### config.mk
export PLATFORM = ihp-sg13g2
export DESIGN_NAME = elevator_controller
export DESIGN_NICKNAME = d
export VERILOG_FILES = /design/src/rtl/elevator_controller.sv
export SDC_FILE = /design/constraint.sdc
export NUM_CORES = 1
export LEC_CHECK = 0
export BUFFER_PORTS_ARGS = -buffer_cell sg13g2_buf_1
export CAP_MARGIN = 20
export CORE_MARGIN = 20
export CORE_UTILIZATION = 55
export DETAILED_ROUTE_END_ITERATION = 8
export PLACE_DENSITY = 0.77
export SYNTH_ARGS = -nofsm -noshare
export SYNTH_HDL_FRONTEND = slang
export SYNTH_SLANG_ARGS = --single-unit
### constraint.sdc
create_clock -name clk_50 -period 1.5 [get_ports clk_50]
set_clock_uncertainty 0.2 [all_clocks]
set_input_delay 0.3 -clock clk_50 [delete_from_list [all_inputs] [get_ports clk_50]]
set_output_delay 0.3 -clock clk_50 [all_outputs]
set_load 0.05 [all_outputs]
### src/rtl/elevator_controller.sv
// Three-floor elevator controller: latches active-low floor calls, steps the car between floors
// on step_clk pulses and times the door. Define ELEVATOR_BTN_SYNC_EN to add two-flop button synchronizers.
module elevator_controller #(
  parameter int TRAVEL_STEPS = 2,
  parameter int DOOR_STEPS   = 3
) (
  input  logic       clk_50,
  input  logic       rst_n,
  input  logic       button1,
  input  logic       button2,
  input  logic       button3,
  input  logic       step_clk,
  output logic       moving,
  output logic [1:0] floor,
  output logic       door_open,
  output logic [2:0] pending,
  output logic       dir_up
);

  typedef enum logic [1:0] {IDLE, MOVE_UP, MOVE_DOWN, DOOR} state_t;

  localparam logic [3:0] TRAVEL_LAST = 4'(TRAVEL_STEPS - 1);
  localparam logic [3:0] DOOR_LAST   = 4'(DOOR_STEPS - 1);

  state_t     state, state_next;
  logic [1:0] floor_next;
  logic [2:0] pending_next;
  logic       dir_up_next;
  logic [3:0] cnt, cnt_next;

  logic [2:0] btn_in, btn_q, btn_prev, press;
  logic       step_q, step_prev, step;

  logic [2:0] here, pend_move;
  logic [1:0] arrive_floor;
  logic       up_calls, down_calls;

`ifdef ELEVATOR_BTN_SYNC_EN
  logic [2:0] btn_meta, btn_sync;

  always_ff @(posedge clk_50 or negedge rst_n) begin
    if (!rst_n) begin
      btn_meta <= 3'b111;
      btn_sync <= 3'b111;
    end else begin
      btn_meta <= {button3, button2, button1};
      btn_sync <= btn_meta;
    end
  end

  assign btn_in = btn_sync;
`else
  assign btn_in = {button3, button2, button1};
`endif

  // Buttons idle high, so their edge registers reset to 1 and a press is a registered falling edge.
  always_ff @(posedge clk_50 or negedge rst_n) begin
    if (!rst_n) begin
      btn_q     <= 3'b111;
      btn_prev  <= 3'b111;
      step_q    <= 1'b0;
      step_prev <= 1'b0;
    end else begin
      btn_q     <= btn_in;
      btn_prev  <= btn_q;
      step_q    <= step_clk;
      step_prev <= step_q;
    end
  end

  assign press = btn_prev & ~btn_q;
  assign step  = step_q & ~step_prev;

  function automatic logic [2:0] hot(input logic [1:0] f);
    return 3'b001 << f;
  endfunction

  function automatic logic calls_above(input logic [2:0] p, input logic [1:0] f);
    case (f)
      2'd0:    return p[1] | p[2];
      2'd1:    return p[2];
      default: return 1'b0;
    endcase
  endfunction

  function automatic logic calls_below(input logic [2:0] p, input logic [1:0] f);
    case (f)
      2'd2:    return p[1] | p[0];
      2'd1:    return p[0];
      default: return 1'b0;
    endcase
  endfunction

  always_comb begin
    state_next   = state;
    floor_next   = floor;
    pending_next = pending;
    dir_up_next  = dir_up;
    cnt_next     = cnt;
    here         = hot(floor);
    pend_move    = pending | press;
    arrive_floor = floor;
    up_calls     = calls_above(pending, floor);
    down_calls   = calls_below(pending, floor);

    case (state)
      IDLE: begin
        pending_next = pending | (press & ~here);
        if ((press & here) != 3'b000) begin
          state_next = DOOR;
          cnt_next   = '0;
        end else if (up_calls || down_calls) begin
          cnt_next = '0;
          // Keep the previous heading while it still has work, otherwise turn around.
          if (up_calls && (dir_up || !down_calls)) begin
            state_next  = MOVE_UP;
            dir_up_next = 1'b1;
          end else begin
            state_next  = MOVE_DOWN;
            dir_up_next = 1'b0;
          end
        end
      end

      MOVE_UP, MOVE_DOWN: begin
        // A call for the floor being left is a real call; a call for the arrival floor is absorbed.
        pending_next = pend_move;
        if (step) begin
          if (cnt == TRAVEL_LAST) begin
            if (state == MOVE_UP)
              arrive_floor = (floor == 2'd2) ? 2'd2 : floor + 2'd1;
            else
              arrive_floor = (floor == 2'd0) ? 2'd0 : floor - 2'd1;
            floor_next = arrive_floor;
            cnt_next   = '0;
            if ((pend_move & hot(arrive_floor)) != 3'b000) begin
              pending_next = pend_move & ~hot(arrive_floor);
              state_next   = DOOR;
            end else if (state == MOVE_UP ? !calls_above(pend_move, arrive_floor)
                                          : !calls_below(pend_move, arrive_floor)) begin
              state_next = IDLE;
            end
          end else begin
            cnt_next = cnt + 4'd1;
          end
        end
      end

      DOOR: begin
        pending_next = pending | (press & ~here);
        if ((press & here) != 3'b000) begin
          cnt_next = '0;
        end else if (step) begin
          if (cnt == DOOR_LAST) begin
            state_next = IDLE;
            cnt_next   = '0;
          end else begin
            cnt_next = cnt + 4'd1;
          end
        end
      end

      default: state_next = IDLE;
    endcase
  end

  always_ff @(posedge clk_50 or negedge rst_n) begin
    if (!rst_n) begin
      state   <= IDLE;
      floor   <= 2'd0;
      pending <= 3'b000;
      dir_up  <= 1'b1;
      cnt     <= '0;
    end else begin
      state   <= state_next;
      floor   <= floor_next;
      pending <= pending_next;
      dir_up  <= dir_up_next;
      cnt     <= cnt_next;
    end
  end

  assign moving    = (state == MOVE_UP) || (state == MOVE_DOWN);
  assign door_open = (state == DOOR);

endmodule

# Yosys cells after proc, flatten, opt, wreduce, memory -nomap -nowiden
# Cells that the tools add are included.
dict set report classes {
  shift 2
  add_sub_neg 3
  n_reduce_logical 18
  n_bitwise 17
  eq_ne 17
  n_mux 43
}
# cell n
set ops {}
lappend ops {{$mux W2} 16}
lappend ops {{$mux W4} 7}
lappend ops {{$and A3 B3 Y3} 5}
lappend ops {{$pmux W4 S3} 1}
lappend ops {{$mux W1} 10}
lappend ops {{$mux W3} 3}
lappend ops {{$not A3 Y3} 3}
lappend ops {{$reduce_and A3 Y1} 3}
lappend ops {{$eq A2 B2 Y1 const B} 4}
lappend ops {{$pmux W1 S2} 4}
lappend ops {{$reduce_and A7 Y1} 1}
lappend ops {{$eq A2 B1 Y1 const B} 3}
lappend ops {{$logic_not A2 Y1} 3}
lappend ops {{$ne A2 B2 Y1 const B} 3}
lappend ops {{$ne A3 B3 Y1 const B} 2}
lappend ops {{$or A3 B3 Y3} 2}
lappend ops {{$pmux W2 S3} 1}
lappend ops {{$pmux W3 S2} 1}
lappend ops {{$reduce_bool A3 Y1} 2}
lappend ops {{$shl A1 B2 Y3 const A} 2}
lappend ops {{$add A4 B1 Y4 const B} 1}
lappend ops {{$eq A4 B1 Y1 const B} 1}
lappend ops {{$eq A4 B2 Y1 const B} 1}
lappend ops {{$ne A2 B1 Y1 const B} 2}
lappend ops {{10 further kinds} 19}
dict set report word_totals {
  ff_bits 20
  in_bits 6
  wordCells 109
  output_inout_bits 8
}

# Logic depth before layout (Yosys ltp)
# Gate-level depths: netlist of run 1.
dict set report logic_depth {
  depth_word 20
  depth_mapped 8
  ltp_nobuf 8
}

# Worst setup path after synthesis of run 1
# Ideal clock, no wire load.
dict set report synth_path {
  path_kind {register to register}
  start {reg floor[0]}
  end {reg cnt[2]}
  path_slack_ns -0.023
  setup_ns 0.127
  period_less_slack_ns 1.523
  arrival_ns 1.196
  path_buffers 1
  path_stages_with_launch 8
  required_time_ns 1.173
  path_cell_list {dfrbpq_1 -> buf_8 -> nand3_1 -> and3_1 -> a22oi_1 -> o21ai_1 -> or2_1 -> o21ai_1}
}
dict set report synth_via {
  elab_chain_len 5
  elab_cells_between_ends 15
  classes_between {eq/ne: 4; shift: 1; mux: 5; bitwise: 1; reduce/logical: 4}
}
# element line_no
set synth_rtl {}
lappend synth_rtl {{from (decl)} 14} ;# output logic [1:0] floor,
lappend synth_rtl {{from (signal assigned)} 176} ;# floor <= floor_next;
lappend synth_rtl {{$eq A2 B1 Y1 (tied with other cells)} {79, 87}}
lappend synth_rtl {{$pmux W1 S2 (tied with other cells)} 79} ;# case (f)
lappend synth_rtl {{$logic_or A1 B1 Y1 / $reduce_bool A3 Y1 (equally long branches)} {112, 109, 151}}
lappend synth_rtl {{$ne A3 B3 Y1 (no line) (tied with other cells)} -}
lappend synth_rtl {{$reduce_and A3 Y1 (no line) / $pmux W4 S3 (equally long branches)} -}
lappend synth_rtl {{to (signal assigned)} 179} ;# cnt <= cnt_next;
lappend synth_rtl {{to (decl)} 29} ;# logic [3:0] cnt, cnt_next;
# Parallel ways exist; a longest one is shown, timed or not.
# A chain may end at the register's enable or synchronous reset.

# Worst setup path in the final report of run 1
dict set report layout_path {
  start {reg floor[1]}
  end {reg cnt[0]}
}
# The elaborated chain is that of the path after synthesis.

==> qor.txt, run 1 <==
Mean Syn Cell Area -> 14.78 um2
Initial antenna violation count -> 0
First-pass GRT wire length -> 6.955 mm
Min-delay worst type -> reg -> reg
Fin util -> 68.42%
Hold Worst Slack -> 10.40 ps
Commonest non-fill, non-tap cell in the layout -> buf_1
Final WS setup -> 54.95 ps
Post-Syn Nets -> 155
Net count reported at finish -> 201
Pre-CTS setup slack -> -1.571 ps
Non-filler cells, final -> 195
Die width -> 103.3 um
Post-Syn Instances -> 149
Die height -> 103.3 um
Worst flop-to-flop path endpoint -> cnt[0]
Leakage power -> 87.83 nW
Fillers -> 192
H-tree depth -> 2
Core area -> 3803 um2
Slew Viols, Final -> 0
Drt total wl -> 4.352 mm
Slew HR -> 89.66%
Clk root buf -> buf_2
Hold Path End -> btn_prev[0]
Setup violations, final -> 0
CTS sink cnt -> 20
Setup TNS -> 0 ps
Max frequency -> 0.6920 GHz
Placed cells -> 176
Max-fanout violation count -> 0
Hold Startpoint -> btn_q[0]
Cell Pwr Density -> 945.2 nW/um2
Crit path required time -> 1390 ps
Hold Path Stages -> 0
Clock tree buffer depth -> 2
Top delay family on crit path -> compound AO/OA/AOI/OAI gates
Setup crit end kind -> register
DR vias/cell -> 6.456
Input/output buffers -> 13
Die footprint -> 10,670 um2
Vias in the first global route -> 1,164
Run status -> finished clean
Gr usage total -> 5.785%
Crit-path slowest cell -> dfrbpq_2
Clk slew on worst S/H paths -> 60 ps
Gr ovfl total -> 0
CTS tree -> built
Final Hold Viols -> 0
CP peak stage delay -> 220 ps
Post-route cell area -> 2602 um2
Area Growth Syn to Fin -> 18.12%
Commonest cells after routing, fill and taps aside -> buf_1, nor2_1, o21ai_1
Largest net degree at the start of global routing -> 9
Register area -> 988.8 um2
Ys flop type -> dfrbpq_1
Max VDD drop -> 5.011 mV
# Taps -> 0
Max-cap violations -> 0
Multi-input logic area -> 1165 um2
CP Class -> reg -> reg
FP Rows -> 16
R2R cell count -> 8
Placer Congestion -> 0.4744
Routed via count -> 1,259
Ant. Diodes -> 0
Register area share after synthesis -> 44.49%
Number of synthesized register bits -> 20
Reg2Reg Setup Slack -> 50 ps
Mapped Area -> 2203 um2
Fraction of layout cells with a size suffix above 1 -> 18.46%
Tot Pwr -> 2.459 mW
Crit Path Max Fanout -> 6
Dpl hpwl -> 3.239 mm
Crit path time final -> 1445 ps
Insertion delay to the later sink of the worst-skew pair -> 190 ps
Synthesis Warnings -> 1
WP depth -> 8
Starting Density -> 57.92%
Post-route DRC -> 0
Drt pass-1 iters -> 4
CTS Buf Count -> 5
Initial DRC count -> 62
WL/cell -> 22.32 um
Post-route ant nets -> 0
Yosys cell types -> 29
Area after DPL -> 2388 um2
WP buf/inv -> 1
I/O pins -> 14
Crit path cell chain -> nor2b_2 > a22oi_1 > and2_2 > nand2_2 > o21ai_1 > buf_1 > nor3_2 > a21o_1
Worst reg2reg startpoint -> floor[1]
Final Cycle Share -> 96.34%
Tightest Pin Transition -> 259.2 ps
CP Data Arrival Time -> 1330 ps
Setup crit start kind -> register
[synth_stat cells (4+ instances only)]
cell      number  area share, %
dfrbpq_1      20             44
nor2_1        20            6.6
o21ai_1       18            7.4
a21oi_1       14            5.8
a22oi_1        8            3.9
nand2_1        8            2.6
nand2b_1       7            2.9
inv_1          5            1.2
nor2b_1        5            2.1
nor3_1         5            2.1
a21o_1         4            2.3
nand3b_1       4            2.3
nor2b_2        4            2.3
[area by class of cell]
class	instances	share of cell area, %
Multi-Input combinational cell	118	44.77
Sequential cell	20	38.01
Timing Repair Buffer	41	12.62
Clock buffer	7	2.301
Inverter	9	2.301
[worst reg2reg max path, stage by stage (launching register included)]
cell,delay [ps]
dfrbpq_2,220
nor2b_2,100
a22oi_1,130
and2_2,170
nand2_2,60
o21ai_1,190
buf_1,130
nor3_2,40
a21o_1,110
[cells by family (layout without fill, tap and decap cells)]
group,Yosys count,count (layout),share of synthesized area (%)
simple gates,70,70,28.83
compound gates,44,44,19.43
flops,20,20,44.49
buf+inv,11,57,4.119
mux,3,3,2.472
xor+xnor,1,1,0.6591
[worst max path at each step]
stage / from / end
2_1_floorplan: pending[0] / cnt[2]
3_5_place_dp: state[0] / state[1]
5_1_grt: state[0] / floor[0]
3_3_place_gp: state[0] / state[0]
4_1_cts: state[1] / state[1]
6_report: floor[1] / cnt[0]
[report_power, final]
part / internal [mW] / switching [mW]
registers: 0.909 / 0.107
clock network: 0.0812 / 0.114
logic: 0.489 / 0.758
[per-layer routing]
layer	wire [um]	global-route usage (%)	up-vias
Metal1	-	-	628
Metal2	2273	16.28	565
Metal3	1770	7.940	64
Metal4	299	0.09195	2
Metal5	9	0	-
[repair_timing]
action	CTS	global route
hold buffers	1	1
resized for setup	2	14
hold endpoints to repair	1	1
setup endpoints to repair	3	10
pin swaps	1	5
setup buffers	1	9
[sequential cells by signal, indices dropped and copies added, names as in the netlist]
register and cells:
cnt 4, btn_prev 3, btn_q 3, pending 3, floor 2, state 2
dir_up 1, step_prev 1, step_q 1
No activity file was read; power rests on OpenSTA's default activity.
==> run 2, diff against run 1 <==
--- a/config.mk
+++ b/config.mk
@@ -7,10 +7,11 @@
 export LEC_CHECK = 0
 export BUFFER_PORTS_ARGS = -buffer_cell sg13g2_buf_1
 export CAP_MARGIN = 20
-export CORE_MARGIN = 20
-export CORE_UTILIZATION = 55
+export CORE_AREA = 20 20 83 86
 export DETAILED_ROUTE_END_ITERATION = 8
-export PLACE_DENSITY = 0.77
+export DIE_AREA = 0 0 103 106
+export MAX_ROUTING_LAYER = Metal4
+export PLACE_DENSITY = 0.79
 export SYNTH_ARGS = -nofsm -noshare
 export SYNTH_HDL_FRONTEND = slang
 export SYNTH_SLANG_ARGS = --single-unit
==> run 2 against run 1 <==
  * Die area is 2.3% higher
  * Critical path depth stayed put
  * Register-to-register slack hardly changed
  * Maximum frequency is 0.53% higher
  * Routed wire length is 2.8% lower
  * Cell count is 2.1% lower
  * Sequential cell count stayed put
  * Count of clock-buffer cells in the layout stayed put
  * Critical path type unchanged
  * Highest routed layer is now Metal4
==> qor.txt, run 2 (same netlist as run 1, synthesis figures left out) <==
Run status -> finished clean
Crit path time final -> 1437 ps
Hold Path End -> btn_prev[1]
Clock tree buffer depth -> 2
Worst reg2reg startpoint -> pending[0]
Fillers -> 194
Placed cells -> 178
Initial DRC count -> 89
Commonest non-fill, non-tap cell in the layout -> buf_1
WP buf/inv -> 1
Tightest Pin Transition -> 225.9 ps
H-tree depth -> 2
Input/output buffers -> 13
Gr usage total -> 8.054%
Slew HR -> 90.99%
RSZ-0062 raised after global routing -> true
First-pass GRT wire length -> 6.948 mm
# Taps -> 0
Post-route cell area -> 2567 um2
WL/cell -> 22.16 um
Routed via count -> 1,260
Metal3 wire len -> 1.789 mm
Core area -> 3774 um2
Commonest cells after routing, fill and taps aside -> buf_1, nor2_1, o21ai_1
FP Rows -> 16
Hold Path Stages -> 0
Post-route ant nets -> 0
Max-cap violations -> 0
Die width -> 103 um
Slew Viols, Final -> 0
Setup violations, final -> 0
Starting Density -> 58.37%
Register area -> 988.8 um2
Net count reported at finish -> 197
Critical Path Most Common Cell -> o21ai_1
Top delay family on crit path -> compound AO/OA/AOI/OAI gates
Clk slew on worst S/H paths -> 60 ps
Final Cycle Share -> 95.83%
Drt pass-1 iters -> 4
Non-filler cells, final -> 191
Leakage power -> 87.46 nW
Largest net degree at the start of global routing -> 9
Reg2Reg Setup Slack -> 60 ps
Die footprint -> 10,920 um2
Setup crit end kind -> register
R2R cell count -> 8
Max FFs per register -> 4
Crit-path slowest cell -> dfrbpq_2
I/O pins -> 14
Cell Pwr Density -> 943.1 nW/um2
Max-fanout violation count -> 0
Ant. Diodes -> 0
CP Class -> reg -> reg
Crit path cell chain -> a21o_1 > a22oi_1 > and3_1 > a22oi_1 > o21ai_1 > buf_1 > o21ai_1 > o21ai_1
Largest Register -> cnt
Area after DPL -> 2402 um2
CTS sink cnt -> 20
Setup crit start kind -> register
Post-route DRC -> 0
CP Data Arrival Time -> 1310 ps
Hold Startpoint -> btn_q[1]
Vias in the first global route -> 1,185
Fraction of layout cells with a size suffix above 1 -> 17.80%
Final Hold Viols -> 0
Crit Path Max Fanout -> 6
CP peak stage delay -> 240 ps
Crit path required time -> 1380 ps
Metal4 routed WL -> 310 um
Die height -> 106 um
DR vias/cell -> 6.597
Initial antenna violation count -> 0
Clk root buf -> buf_2
Placer Congestion -> 0.6020
Dpl hpwl -> 3.254 mm
Max frequency -> 0.6957 GHz
Drt total wl -> 4.232 mm
CTS Buf Count -> 5
Metal2 wire length -> 2.131 mm
Insertion delay to the later sink of the worst-skew pair -> 200 ps
CTS tree -> built
Min-delay worst type -> reg -> reg
Max VDD drop -> 10.21 mV
Worst flop-to-flop path endpoint -> cnt[2]
Gr ovfl total -> 0
Area Growth Syn to Fin -> 16.56%
Multi-input logic area -> 1149 um2
run 2: changes by cell type in the layout (fill, tap and decap cells not counted):
cell           delta
a21oi_1           +1
a21oi_2           -1
buf_1             -6
buf_2             +1
dlygate4sd3_1     +1
nand2_1           -1
nand2_2           +1
nor2_1            +1
nor2_2            -1
nor2b_1           +1
nor2b_2           -1
nor3_1            +1
nor3_2            -1
run 2: layout make-up:
type                            count  area share, %
Multi-Input combinational cell    118          44.74
Sequential cell                    20          38.52
Clock buffer                        7          2.332
Inverter                            9          2.332
Timing Repair Buffer               37          12.08
run 2: worst max path at each step:
stage | start | endpoint | slack [ps] | depth (start not counted)
floorplan | pending[0] | cnt[2] | 30 | 7
global placement | pending[0] | cnt[2] | 100 | 8
detailed placement | state[1] | state[1] | 50 | 8
CTS | state[1] | state[1] | 20 | 8
global route | floor[1] | cnt[2] | -10 | 8
finish | pending[0] | cnt[2] | 60 | 8
run 2: what timing repair did:
item,4_1_cts,5_1_grt
setup buffers,0,3
resized for setup,2,12
setup endpoints to repair,2,9
hold endpoints to repair,1,2
pin swaps,0,10
hold buffers,1,2
run 2: worst register-to-register path: cells and delay by family (launching register included):
kind | cells | stage delay, ps
AOI/OAI and AO/OA | 6 | 650
buffers and inverters | 1 | 110
DFF | 1 | 240
and+or+nand+nor | 1 | 120
run 2: report_power, final:
part	total, mW	switching [mW]	internal, mW
clock	0.197	0.115	0.0812
combinational	1.20	0.744	0.460
sequential	1.02	0.110	0.910
run 2: stage by stage:
stage	hold slack (ps)	setup TNS [ps]	setup WS (ps)	total power, mW	utilization [%]
after floorplan	-8.928	0	30.01	1.859	-
after global placement	-2.501	0	96.89	2.102	63.65
after detailed placement	0.8133	0	52.41	2.148	63.65
after CTS	8.327	0	23.30	2.356	65.77
after global routing	2.655	-42.90	-14.52	2.566	68.03
final	8.406	0	62.60	2.421	68.03
run 2: layer usage:
metal	up-vias	track usage, %	share of wire [%]
Metal1	618	-	-
Metal2	566	15.08	50
Metal3	76	8.756	42
Metal4	0	0.04598	7.3
Metal5	-	-	0
==> run 3, diff against run 2 <==
--- a/config.mk
+++ b/config.mk
@@ -5,13 +5,14 @@
 export SDC_FILE = /design/constraint.sdc
 export NUM_CORES = 1
 export LEC_CHECK = 0
+export ABC_AREA = 1
 export BUFFER_PORTS_ARGS = -buffer_cell sg13g2_buf_1
 export CAP_MARGIN = 20
 export CORE_AREA = 20 20 83 86
 export DETAILED_ROUTE_END_ITERATION = 8
 export DIE_AREA = 0 0 103 106
 export MAX_ROUTING_LAYER = Metal4
-export PLACE_DENSITY = 0.79
+export PLACE_DENSITY = 0.77
 export SYNTH_ARGS = -nofsm -noshare
 export SYNTH_HDL_FRONTEND = slang
 export SYNTH_SLANG_ARGS = --single-unit
==> run 3 against run 2 <==
  * Combinational power down 7%
  * Non-clock buffer count down 14
  * Die area unchanged
  * Synthesized area down 3.2%
  * Worst setup slack better by 50 ps
  * Worst hold slack better by 14 ps
  * Register-to-register slack better by 50 ps
  * Cell count down 1.6%
  * Global-route usage down 0.68 points
  * Total power down 4.4%
==> qor.txt, run 3 <==
Clk slew on worst S/H paths -> 70 ps
Post-route cell area -> 2422 um2
WL/cell -> 19.82 um
Synth top area share -> 45.96%
Net count reported at finish -> 193
Crit path required time -> 1380 ps
Max-fanout violation count -> 0
Setup crit end kind -> register
Final WS setup -> 112.4 ps
FP Rows -> 16
Largest Register -> cnt
# Taps -> 0
CTS tree -> built
Area Growth Syn to Fin -> 13.62%
CP Class -> reg -> reg
Commonest cells after routing, fill and taps aside -> nand2_1, inv_1, buf_1
First-pass GRT wire length -> 6.170 mm
Synthesis Warnings -> 1
Setup violations, final -> 0
Reg2Reg Setup Slack -> 110 ps
CP Data Arrival Time -> 1260 ps
Min-delay worst type -> reg -> reg
Largest net degree at the start of global routing -> 9
Yosys cell types -> 23
Ys flop type -> dfrbpq_1
Clock tree buffer depth -> 2
WP buf/inv -> 2
Crit path cell chain -> inv_2 > nor2_1 > inv_1 > nand2_1 > nand2_2 > nand2_2 > a21oi_1 > nor2_2 > nand2_2 > nand2_2 > nand2_1 > nand2_1
Run status -> finished clean
Dpl hpwl -> 2.887 mm
Placer Congestion -> 0.5804
Final Hold Viols -> 0
Initial DRC count -> 47
Crit-path slowest cell -> dfrbpq_2
Max FFs per register -> 4
Seq pwr share -> 42.6%
Fraction of layout cells with a size suffix above 1 -> 16.49%
Yosys top cell by area -> dfrbpq_1
Drt pass-1 iters -> 4
Slew Viols, Final -> 0
Post-synthesis compound-gate area fraction -> 10.47%
Leakage power -> 94.74 nW
Clk root buf -> buf_2
Commonest cells post-synth -> nand2_1, inv_1, dfrbpq_1
Pre-CTS setup slack -> 108.6 ps
Vias in the first global route -> 1,021
Multiplexer share of the synthesized area -> 0%
Area after DPL -> 2255 um2
Max-cap violations -> 0
Critical Path Most Common Cell -> nand2_2
Post-Syn Instances -> 157
Tightest Pin Transition -> 231.7 ps
Switching fraction of total power -> 41.50%
Initial antenna violation count -> 0
CP peak stage delay -> 250 ps
Mean Syn Cell Area -> 13.58 um2
Top delay family on crit path -> simple AND/OR/NAND/NOR gates
Post-Syn Nets -> 163
Drt total wl -> 3.726 mm
Fillers -> 205
Cell Pwr Density -> 955.8 nW/um2
Setup crit start kind -> register
Xor/xnor share of the synthesized area -> 2.043%
Die width -> 103 um
Post-route DRC -> 0
Input/output buffers -> 13
Die footprint -> 10,920 um2
Clock power frac -> 9.0%
Commonest non-fill, non-tap cell in the layout -> nand2_1
Crit path time final -> 1388 ps
Psw -> 0.9609 mW
Max frequency -> 0.7207 GHz
DR vias/cell -> 5.654
Routed via count -> 1,063
Simple logic cell fraction of the synthesized area -> 34.89%
Mapped Area -> 2132 um2
Most common cell in the netlist -> nand2_1
Final Cycle Share -> 92.50%
Starting Density -> 56.49%
Ant. Diodes -> 0
I/O pins -> 14
Gr ovfl total -> 0
RSZ-0062 raised after global routing -> false
Setup TNS -> 0 ps
Register area -> 987.0 um2
Number of synthesized register bits -> 20
Register area share after synthesis -> 45.96%
Largest family of logic cells by synthesized area -> simple AND/OR/NAND/NOR gates
Tot Pwr -> 2.315 mW
Slew HR -> 90.76%
CTS sink cnt -> 20
Core area -> 3774 um2
Post-route ant nets -> 0
Die height -> 106 um
Max VDD drop -> 5.970 mV
Synth area leaders -> dfrbpq_1, nand2_1, inv_1
Multi-input logic area -> 1018 um2
H-tree depth -> 2
Insertion delay to the later sink of the worst-skew pair -> 200 ps
CTS Buf Count -> 5
Comb pwr share -> 48.4%
Gr usage total -> 7.377%
Crit Path Max Fanout -> 8
Int Pwr -> 1.354 mW
Fin util -> 64.18%
-- run 3: cell count changes in the layout (fill, tap and decap cells not counted), sizes merged, moves of 7 or more --
cell / previous run / this run
buf: 41 / 27
inv: 9 / 25
nor2: 22 / 15
a22oi: 8 / 1
nand2: 9 / 42
o21ai: 18 / 9
-- run 3: cell type report --
cell class / instances / share of cell area, %
Sequential cell: 20 / 40.75
Multi-Input combinational cell: 112 / 42.02
Clock buffer: 8 / 2.772
Timing Repair Buffer: 23 / 8.614
Inverter: 25 / 5.843
-- run 3: power groups by stage --
stage               clock, mW  combinational, mW  sequential (mW)
CTS                     0.212               1.07            0.980
finish                  0.208               1.12            0.987
detailed placement          0               1.06            0.991
global route            0.238               1.23             1.00
floorplan                   0              0.761             1.05
global placement            0               1.02            0.988
-- run 3: path summary, 6_finish.rpt --
kind / from / end / cells past startpoint
setup / recovery: floor[1] / state[0] / 12
hold / removal: btn_q[0] / btn_prev[0] / 0
setup reg to reg: floor[1] / state[0] / 12
hold reg to reg: btn_q[0] / btn_prev[0] / 0
max in group asynchronous: rst_n / btn_prev[1] / 2
min in group asynchronous: rst_n / cnt[0] / 1
-- run 3: cells by family after synthesis --
family | count (synthesis)
simple gates | 86
buf+inv | 25
compound gates | 23
flops | 20
xor+xnor | 3
-- run 3: metrics by stage --
stage	hold WS, ps	instances
floorplan	-6.677	157
global placement	0.1103	173
detailed placement	6.811	173
CTS	1.757	182
global route	28.73	188
finish	22.72	188
-- run 3: what timing repair did --
action | CTS | global route
setup buffers | 0 | 3
resized for setup | 1 | 4
endpoints found under the setup margin | 1 | 5
hold buffers | 1 | 3
pin swaps | 0 | 1
endpoints found under the hold margin | 1 | 3
-- run 3: per-layer routing --
metal   wire length [um]  vias up  track usage, %
Metal1                 -      574               -
Metal2              2036      468           14.67
Metal3              1604       21           7.439
Metal4                84        0               0
Metal5                 0        -               -
